## config.mk

```make
export PLATFORM = asap7
export DESIGN_NAME = serial_in_parallel_out
export DESIGN_NICKNAME = d
export VERILOG_FILES = /design/src/rtl/serial_in_parallel_out.sv
export SDC_FILE = /design/constraint.sdc
export NUM_CORES = 1
export LEC_CHECK = 0
export BUFFER_PORTS_ARGS = -buffer_cell BUFx2_ASAP7_75t_R
export CAP_MARGIN = 15
export CORE_MARGIN = 1.5
export CORE_UTILIZATION = 54
export CORNER = BC
export CTS_CLUSTER_DIAMETER = 15
export CTS_CLUSTER_SIZE = 40
export DETAILED_ROUTE_END_ITERATION = 8
export GPL_ROUTABILITY_DRIVEN = 0
export PLACE_DENSITY = 0.89
export SETUP_SLACK_MARGIN = 10.0
export SLEW_MARGIN = 40
export SYNTH_ARGS = -nofsm -noshare
export SYNTH_HDL_FRONTEND = slang
export SYNTH_SLANG_ARGS = --single-unit
```

## constraint.sdc

```tcl
# times in ps, capacitances in fF
create_clock -name clk -period 220 [get_ports clk]
set_input_delay 0 -clock clk [delete_from_list [all_inputs] [get_ports clk]]
set_output_delay 0 -clock clk [all_outputs]
set_load 2 [all_outputs]
```

## src/rtl/serial_in_parallel_out.sv

```systemverilog
// LSB-first serial-to-parallel deserializer with a selectable 24-bit or DATA_WIDTH word length.
// Completed words sit in a registered output stage with valid/ready handshake and a sticky overflow flag.
module serial_in_parallel_out #(
    parameter int DATA_WIDTH = 32
) (
    input  logic                  clk,
    input  logic                  reset,
    input  logic                  data_in,
    input  logic                  valid_in,
    input  logic                  mode_24,
    input  logic                  clear,
    input  logic                  out_ready,
    output logic [DATA_WIDTH-1:0] data_out,
    output logic                  valid_out,
    output logic                  busy,
    output logic [5:0]            bit_count,
    output logic                  overflow
);

    localparam logic [5:0] LAST_FULL = 6'(DATA_WIDTH - 1);
    localparam logic [5:0] LAST_24   = 6'd23;

    typedef enum logic {
        IDLE,
        COLLECT
    } state_t;

    state_t                state;
    state_t                state_next;
    logic                  len_24;
    logic                  len_24_next;
    logic [DATA_WIDTH-1:0] assembly;
    logic [DATA_WIDTH-1:0] assembly_next;
    logic [DATA_WIDTH-1:0] with_bit;
    logic [DATA_WIDTH-1:0] data_next;
    logic [5:0]            count_next;
    logic [5:0]            last_index;
    logic                  use_24;
    logic                  complete;
    logic                  valid_next;
    logic                  overflow_next;

    always_comb begin
        state_next    = state;
        len_24_next   = len_24;
        assembly_next = assembly;
        count_next    = bit_count;
        data_next     = data_out;
        valid_next    = valid_out;
        overflow_next = overflow;

        // The length is taken live from mode_24 on the first bit, and from the latch afterwards.
        use_24     = (state == IDLE) ? mode_24 : len_24;
        last_index = use_24 ? LAST_24 : LAST_FULL;
        complete   = valid_in && (bit_count == last_index);

        with_bit = assembly;
        for (int i = 0; i < DATA_WIDTH; i++) begin
            if (bit_count == 6'(i)) begin
                with_bit[i] = data_in;
            end
        end

        if (valid_out && out_ready) begin
            valid_next = 1'b0;
        end

        if (clear) begin
            state_next    = IDLE;
            len_24_next   = 1'b0;
            assembly_next = '0;
            count_next    = 6'd0;
            data_next     = '0;
            valid_next    = 1'b0;
            overflow_next = 1'b0;
        end else if (valid_in) begin
            if (complete) begin
                // A word completing against an unconsumed one replaces it and flags the loss.
                data_next     = with_bit;
                valid_next    = 1'b1;
                assembly_next = '0;
                count_next    = 6'd0;
                state_next    = IDLE;
                if (valid_out && !out_ready) begin
                    overflow_next = 1'b1;
                end
            end else begin
                assembly_next = with_bit;
                count_next    = bit_count + 6'd1;
                state_next    = COLLECT;
                len_24_next   = use_24;
            end
        end
    end

    always_ff @(posedge clk or negedge reset) begin
        if (!reset) begin
            state     <= IDLE;
            len_24    <= 1'b0;
            assembly  <= '0;
            bit_count <= 6'd0;
            data_out  <= '0;
            valid_out <= 1'b0;
            overflow  <= 1'b0;
        end else begin
            state     <= state_next;
            len_24    <= len_24_next;
            assembly  <= assembly_next;
            bit_count <= count_next;
            data_out  <= data_next;
            valid_out <= valid_next;
            overflow  <= overflow_next;
        end
    end

    assign busy = (bit_count != 6'd0);

endmodule

```

After elaboration in Yosys (flattened, before gate mapping):

Index checks and enable logic that the tools add are counted.

* mux-type cells: 57
* reductions and logical operators: 12
* $add $sub $neg: 1
* eq/ne operators: 33

Operators with widths (count)
* 2-to-1 mux 32 bit: 6
* equality test 6 x 5 -> 1 bit, second input constant: 16
* equality test 6 x 4 -> 1 bit, second input constant: 8
* 2-to-1 mux 1 bit: 47
* equality test 6 x 3 -> 1 bit, second input constant: 4
* 2-to-1 mux 6 bit: 3
* equality test 6 x 2 -> 1 bit, second input constant: 2
* adder 6 x 1 -> 6 bit, second input constant: 1
* equality test 6 x 1 -> 1 bit, second input constant: 1
* equality test 6 x 5 -> 1 bit: 1
* logical NOT 6 bit: 1
* nonzero test 2 bit: 3
* nonzero test 6 bit: 1
* 2-to-1 mux 4 bit: 1
* AND reduction 2 bit: 2
* logical AND 1 bit: 3
* AND reduction 3 bit: 1
* inequality test 2 bit, second input constant: 1
* logical NOT 1 bit: 1

* word-level logic and storage cells: 110
* input port bits: 7
* register bits: 74
* output and inout bits: 41

Longest topological paths before layout:

Gate-level depths: netlist of run 1.

* depth in word-level cells: 7
* depth in mapped cells: 8

Worst setup path before layout of run 1:

Ideal clock, no wire load.

* path type: flip-flop to flip-flop
* start: reg bit_count[2]
* end: reg data_out[23]
* library setup time: 15.5 ps
* arrival: 205.0 ps
* slack: -0.5 ps
* path buffers: 3
* clock period less this slack: 220.5 ps
* cell stages (with the launch flop): 9
* cells stage by stage: DFFASRHQNx1 BUFx6f OR3x1 OR4x1 AO21x2 OR2x6 BUFx12f BUFx12f OAI22x1

* word-level cells in the longest chain between the ends: 5

RTL lines
* from (decl): RTL line 16 `output logic [5:0] bit_count,`
* from (signal assigned): RTL line 109 `bit_count <= count_next;`
* equality test 6 x 5 -> 1 bit: RTL line 59 `if (bit_count == 6'(i)) begin`
* 2-to-1 mux 1 bit: RTL line 59
* 2-to-1 mux 32 bit: RTL line 77 `if (complete) begin`
* 2-to-1 mux 32 bit: RTL line 76 `end else if (valid_in) begin`
* 2-to-1 mux 32 bit: RTL line 68 `if (clear) begin`
* to (signal assigned): RTL line 110 `data_out <= data_next;`
* to (decl): RTL line 13 `output logic [DATA_WIDTH-1:0] data_out,`

Several ways; a longest one is shown, not always the timed one. The select of a mux whose other input is x is not followed.
A chain may end at the register's enable or synchronous reset.

Worst setup path in the final report of run 1:

* start: reg bit_count[2]
* end: reg data_out[2]

* word-level cells in the longest chain between the ends: 5

RTL lines (RTL line)
* equality test 6 x 2 -> 1 bit: 59
* 2-to-1 mux 1 bit: 59
* 2-to-1 mux 32 bit: 77
* 2-to-1 mux 32 bit: 76
* 2-to-1 mux 32 bit: 68

Several ways; a longest one is shown, not always the timed one. The select of a mux whose other input is x is not followed.

==> run_results.csv, run 1 <==
group,metric,value,unit
logic_synthesis,synth_area_per_cell,0.144,um^2
timing,holdWs,1.97,ps
placement,place_ws,7.89,ps
pwr,p_switching,280,uW
timing,clock.fmax,4730,MHz
floorplan,dieWidth,13.7,um
logic_synthesis,ys_types,33,
timing,setup_slack,8.71,ps
placement,portBuffers,47,
pwr,internal_power,500,uW
logic_synthesis,synth-seq-area-share,45.4,%
pwr,clockPowerShare,44.7,%
timing,hold_viol_final,0,
route,remaining_drc_errors,0,
grt,grtUsagem2,19.0,%
setup_path,critPathKind,"reg -> reg",
setup_path,worst-r2r-setup-slack,9,ps
route,routed_wl,1330,um
route,ant_nets,0,
setup_path,cp_data_required_time,252,ps
route,via_count,4772,
floorplan,coreArea,112,um^2
pwr,power_frac_comb,18.2,%
hold_path,hold_path_end,"valid_out",
clocking,clk_pin_slew_worst_paths,17,ps
route,vias_per_cell,7.30,
grt,grt.m4_usage,2.66,%
pwr,total_power,780,uW
logic_synthesis,ys_ff_latch,74,
grt,grt_max_degree,44,
setup_path,critical_path.cell_chain,"OR3x1 -> OR4x1 -> AO21x2 -> OR2x4 -> OAI22x1",
setup_path,rr_endpoint,"data_out[2]",
floorplan,io_pins,48,
floorplan,floorplan.initialDensity,55.1,%
route,drtIter0Drc,200,
grt,grt_pass1_wl,2110,um
flow_run,drv_cap,0,
grt,grt_pass1_vias,4204,
clocking,clock_path_buffers,2,
setup_path,max_stage_delay,44,ps
pwr,p_per_area,10700,nW/um^2
route,dr.pass1.iters,4,
clocking,clockRootBuffer,"BUFx4",
setup_path,regToRegStartpoint,"bit_count[2]",
pwr,sequentialPowerShare,37.1,%
timing,period_minus_slack,211,ps
hold_path,hp-start,"out_ready",
logic_synthesis,syn_area,61.7,um^2
layout,n_antenna_cell,0,
floorplan,dieArea,187,um^2
clocking,cts_buffers,9,
run_status,outcome,"completed",
timing,fin_skew,2.87,ps
clocking,insertion_delay,47,ps
timing,slew_headroom,56.8,%
setup_path,start_kind,"register",
setup_path,crit_fanout,8,
hold_path,hp-class,"in -> reg",
grt,use_m3,17.2,%
setup_path,crit_arrival,243,ps
pwr,max-vdd-ir-drop,4.42,mV
clocking,cts.sinks,74,
timing,fin_setup_tns,0,ps
layout,nets,578,
timing,final_max_slew_viol_count,0,
clocking,htreeDepth,3,
clocking,cts_tree,"done",
setup_path,cpMaxStageDelayCell,"DFFASRHQNx1",
floorplan,die_y,13.7,um
logic_synthesis,ys_warn_count,1,
setup_path,worstRegToRegCells,5,
placement,placedCellCount,613,
hold_path,min_path_cells,6,
layout,area_growth_syn_to_layout,18.0,%
timing,setup_violations,0,
setup_path,cp_top_family,"simple AND/OR/NAND/NOR gates",
timing,final.period_utilization,96.0,%
grt,overflow,0,
logic_synthesis,syn_inst,429,
grt,grt_busiest_layer,"M2",
grt,grt_util_all_layers,8.42,%
placement,hpwl,885,um
setup_path,crit_path_end_kind,"register",
layout,stdcell_count,654,
route,post_drt_wl_per_cell,2.04,um
floorplan,rows,39,
timing,worstMarginPinSlew,138,ps
pwr,p_leak,0.0341,uW
setup_path,critPathBufInv,0,
timing,rsz0062_at_grt,"true",
pwr,switching_share,35.9,%
layout,drive_gt1_share,22.9,%
[kinds of logic (layout without fill, tap and decap cells)]
group                     count (synthesis)  after routing  share of synthesized area [%]
AOI/OAI and AO/OA                       138            139                           26.3
other                                     1             74                         0.0709
xor gates and xnor gates                  2              2                          0.520
DFF                                      74             74                           45.4
buffers and inverters                   100            171                           10.2
and+or+nand+nor                         114            116                           17.4
[cells in the final DEF (no fill, tap or decap), types with 3 or more instances in the layout]
master       count
DFFASRHQNx1     74
TIEHIx1         74
INVx1           70
BUFx2           69
AO21x1          48
OAI22x1         40
NOR2x1          32
AND3x1          19
AO22x1          18
BUFx3           13
AND2x2          12
NAND2x1         12
OAI21x1         12
AND5x1          10
BUFx4            9
AOI21x1          8
AND4x1           8
OR2x2            5
OR3x1            5
OR5x1            4
AO32x1           4
OR4x1            3
BUFx4f           3
[timing repair]
item                                    CTS  global route
cloned                                    1             2
setup buffers                             0             2
hold endpoints to repair                 91             0
endpoints found under the setup margin   32            30
pin swaps                                 0             4
hold buffers                             20             0
resized for setup                         2             6
[through the flow]
stage	utilization, %	cell area (um^2)
finish	65.0	72.9
floorplan	-	64.9
global placement	61.5	68.9
CTS	64.5	72.3
detailed placement	61.5	68.9
global route	65.0	72.9
[worst reg2reg max path: stages (launching register included)]
cell and delay [ps]:
DFFASRHQNx1 44, OR3x1 29, OR4x1 37, AO21x2 33, OR2x4 38, OAI22x1 16
[layer usage]
layer	vias up	wire [um]
M1	1707	-
M4	54	217
M3	480	673
M7	-	0
M2	2531	411
M6	0	0
M5	0	32
[power by group through the flow]
| stage | clock network (uW) | logic [uW] | registers (uW) |
|---|---|---|---|
| 3_3_place_gp | 0 | 126 | 298 |
| 5_1_grt | 367 | 147 | 290 |
| 4_1_cts | 351 | 137 | 290 |
| 3_5_place_dp | 0 | 129 | 298 |
| 2_1_floorplan | 0 | 104 | 298 |
| 6_report | 349 | 142 | 290 |
[worst max-delay path by stage]
stage	cells after the start	end	slack, ps	startpoint
after floorplan	8	data_out[23]	1	bit_count[2]
after global placement	5	data_out[1]	11	bit_count[0]
after detailed placement	5	data_out[12]	8	bit_count[1]
after CTS	5	assembly[11]	10	bit_count[1]
after global routing	5	data_out[0]	7	bit_count[1]
final	5	data_out[2]	9	bit_count[2]
[area by class of cell]
cell class	instances	area (um^2)
clock buffers	13	1.47
clock inverters	3	0.262
fillers	545	39.2
inverters	70	3.06
multi-input cells	257	27.8
flip-flops and latches	74	28.1
well taps	78	2.27
tie cells	74	3.24
repair buffers	85	6.72
[synthesized netlist by cell type]
library cell,number,area [um^2]
NAND2x2,2,0.292
AO221x2,1,0.160
NOR2x1,32,2.80
BUFx3,4,0.350
INVx1,70,3.06
AO21x1,48,4.20
OA211x2,2,0.233
OR2x6,1,0.175
XNOR2x2,2,0.321
BUFx4,1,0.102
BUFx2,18,1.31
OR3x1,5,0.437
BUFx6f,3,0.437
AO21x2,2,0.204
TIEHIx1,1,0.0437
AO221x1,1,0.146
AND2x2,12,1.05
AND3x1,19,1.66
DFFASRHQNx1,74,28.1
AOI21x1,8,0.933
OR4x1,3,0.306
AOI221x1,1,0.204
NAND2x1,12,1.05
OR2x2,5,0.437
AND4x1,9,0.919
OAI21x1,12,1.40
AND5x1,10,1.17
BUFx12f,4,1.05
OR5x1,4,0.467
AO32x1,4,0.467
OA21x2,1,0.102
OAI22x1,40,5.83
AO22x1,18,2.36
[flip-flops by register name, summed over array words and instances, names as in the netlist]
register,cells
assembly,32
state,1
bit_count,6
overflow,1
data_out,32
len_24,1
valid_out,1
Note: power is estimated with default switching activity, not from simulation.
==> run 2, diff against run 1 <==
- BUFFER_PORTS_ARGS: -buffer_cell BUFx2_ASAP7_75t_R -> -buffer_cell BUFx3_ASAP7_75t_R
- HOLD_SLACK_MARGIN: default -> 12.0
==> run_results.csv, run 2 (synthesized netlist as in run 1, its figures left out) <==
group,metric,value,unit
floorplan,floorplan.initialDensity,55.1,%
timing,hold_viol_final,0,
pwr,internal_power,546,uW
grt,grt_util_all_layers,8.69,%
flow_run,drv_cap,0,
placement,placedCellCount,614,
pwr,clockPowerShare,46.6,%
hold_path,hp-start,"clear",
timing,fin_skew,3.16,ps
clocking,cts_tree,"done",
clocking,cts_buffers,9,
floorplan,io_pins,48,
layout,stdcell_count,666,
route,post_drt_wl_per_cell,1.99,um
pwr,p_leak,0.0369,uW
layout,area_growth_syn_to_layout,21.4,%
timing,final_max_slew_viol_count,0,
grt,grt_max_degree,75,
clocking,clock_path_buffers,2,
clocking,htreeDepth,3,
route,routed_wl,1330,um
placement,postPlaceCellArea,69.6,um^2
route,m2_length,436,um
floorplan,die_y,13.7,um
layout,n_antenna_cell,0,
setup_path,regToRegStartpoint,"bit_count[1]",
layout,nets,590,
setup_path,crit_path_end_kind,"register",
route,vias_per_cell,7.10,
clocking,clockRootBuffer,"BUFx4",
route,ant_nets,0,
hold_path,min_path_cells,6,
clocking,clk_pin_slew_worst_paths,18,ps
setup_path,critPathKind,"reg -> reg",
route,drtIter0Drc,158,
route,via_count,4731,
timing,period_minus_slack,209,ps
clocking,insertion_delay,47,ps
timing,worstMarginPinSlew,109,ps
hold_path,hold_path_end,"overflow",
grt,grt_pass1_vias,4304,
floorplan,dieArea,187,um^2
hold_path,hp-class,"in -> reg",
setup_path,crit_fanout,17,
pwr,sequentialPowerShare,35.1,%
placement,hpwl,897,um
pwr,p_switching,279,uW
setup_path,rr_endpoint,"data_out[22]",
grt,grt_pass1_wl,2170,um
layout,stdcell_area,74.9,um^2
setup_path,worstRegToRegCells,5,
pwr,switching_share,33.8,%
timing,setup_violations,0,
setup_path,crit_arrival,242,ps
setup_path,cp_data_required_time,253,ps
clocking,cts.sinks,74,
layout,num-fill-cells,557,
route,route.m3.wl,685,um
route,dr.pass1.iters,4,
timing,final.period_utilization,95.1,%
grt,overflow,0,
run_status,outcome,"completed",
layout,top_regs,"assembly x32, data_out x32, bit_count x6",
pwr,p_per_area,11000,nW/um^2
setup_path,worst-r2r-setup-slack,11,ps
floorplan,rows,39,
layout,final_cell_mix,"DFFASRHQNx1 (74), TIEHIx1 (74), INVx1 (70)",
floorplan,coreArea,112,um^2
timing,fin_setup_tns,0,ps
pwr,max-vdd-ir-drop,4.82,mV
layout,drive_gt1_share,24.7,%
layout,utilization,66.9,%
floorplan,dieWidth,13.7,um
setup_path,start_kind,"register",
timing,slew_headroom,65.8,%
placement,portBuffers,47,
timing,holdWs,16.2,ps
route,remaining_drc_errors,0,
route,wl_m4,170,um
timing,clock.fmax,4780,MHz
timing,rsz0062_at_grt,"true",
pwr,power_frac_comb,18.3,%
-- run 2: how the worst max path moves through the flow --
stage / startpoint / end / slack, ps
final: bit_count[1] / data_out[22] / 11
after global routing: bit_count[1] / assembly[10] / 9
after CTS: bit_count[1] / data_out[1] / 11
after detailed placement: bit_count[1] / data_out[1] / 3
after global placement: bit_count[0] / data_out[20] / 10
after floorplan: bit_count[2] / data_out[23] / 1
-- run 2: stage by stage --
step	power [uW]	setup slack, ps
after floorplan	402	1.21
after global placement	427	10.0
after detailed placement	428	2.51
after CTS	815	10.8
after global routing	850	8.86
final	825	10.8
-- run 2: metal layers --
layer | track usage [%] | vias to the layer above | part of all wire (%)
M4 | 2.41 | 43 | 13
M5 | 2.69 | 0 | 2.5
M6 | 0 | 0 | 0
M1 | - | 1726 | -
M3 | 17.8 | 414 | 52
M2 | 19.4 | 2548 | 33
M7 | 0 | - | 0
-- run 2: area by class of cell --
cell class | count | area (um^2) | area share, %
flip-flops and latches | 74 | 28.1 | 37.4
multi-input cells | 255 | 27.5 | 36.7
repair buffers | 99 | 8.85 | 11.8
tie cells | 74 | 3.24 | 4.32
inverters | 70 | 3.06 | 4.09
well taps | 78 | 2.27 | 3.04
clock buffers | 13 | 1.74 | 2.32
clock inverters | 3 | 0.219 | 0.292
-- run 2: power groups by stage --
stage / clock network, uW / logic, uW / registers (uW)
floorplan: 0 / 104 / 298
global placement: 0 / 129 / 298
detailed placement: 0 / 130 / 298
CTS: 386 / 139 / 290
global route: 403 / 157 / 290
finish: 384 / 151 / 290
-- run 2: repair_timing --
item | 4_1_cts | 5_1_grt
pin swaps | 1 | 1
setup buffers | 0 | 5
hold endpoints to repair | 116 | 74
hold buffers | 24 | 4
setup endpoints to repair | 32 | 36
cloned | 1 | 0
gates resized for setup | 2 | 3
-- run 2: worst max-delay path: stages, from the launching register on --
cell         delay, ps
DFFASRHQNx1         46
OR3x1               29
OR4x1               36
AO21x2              30
OR2x6               29
OAI22x1             16
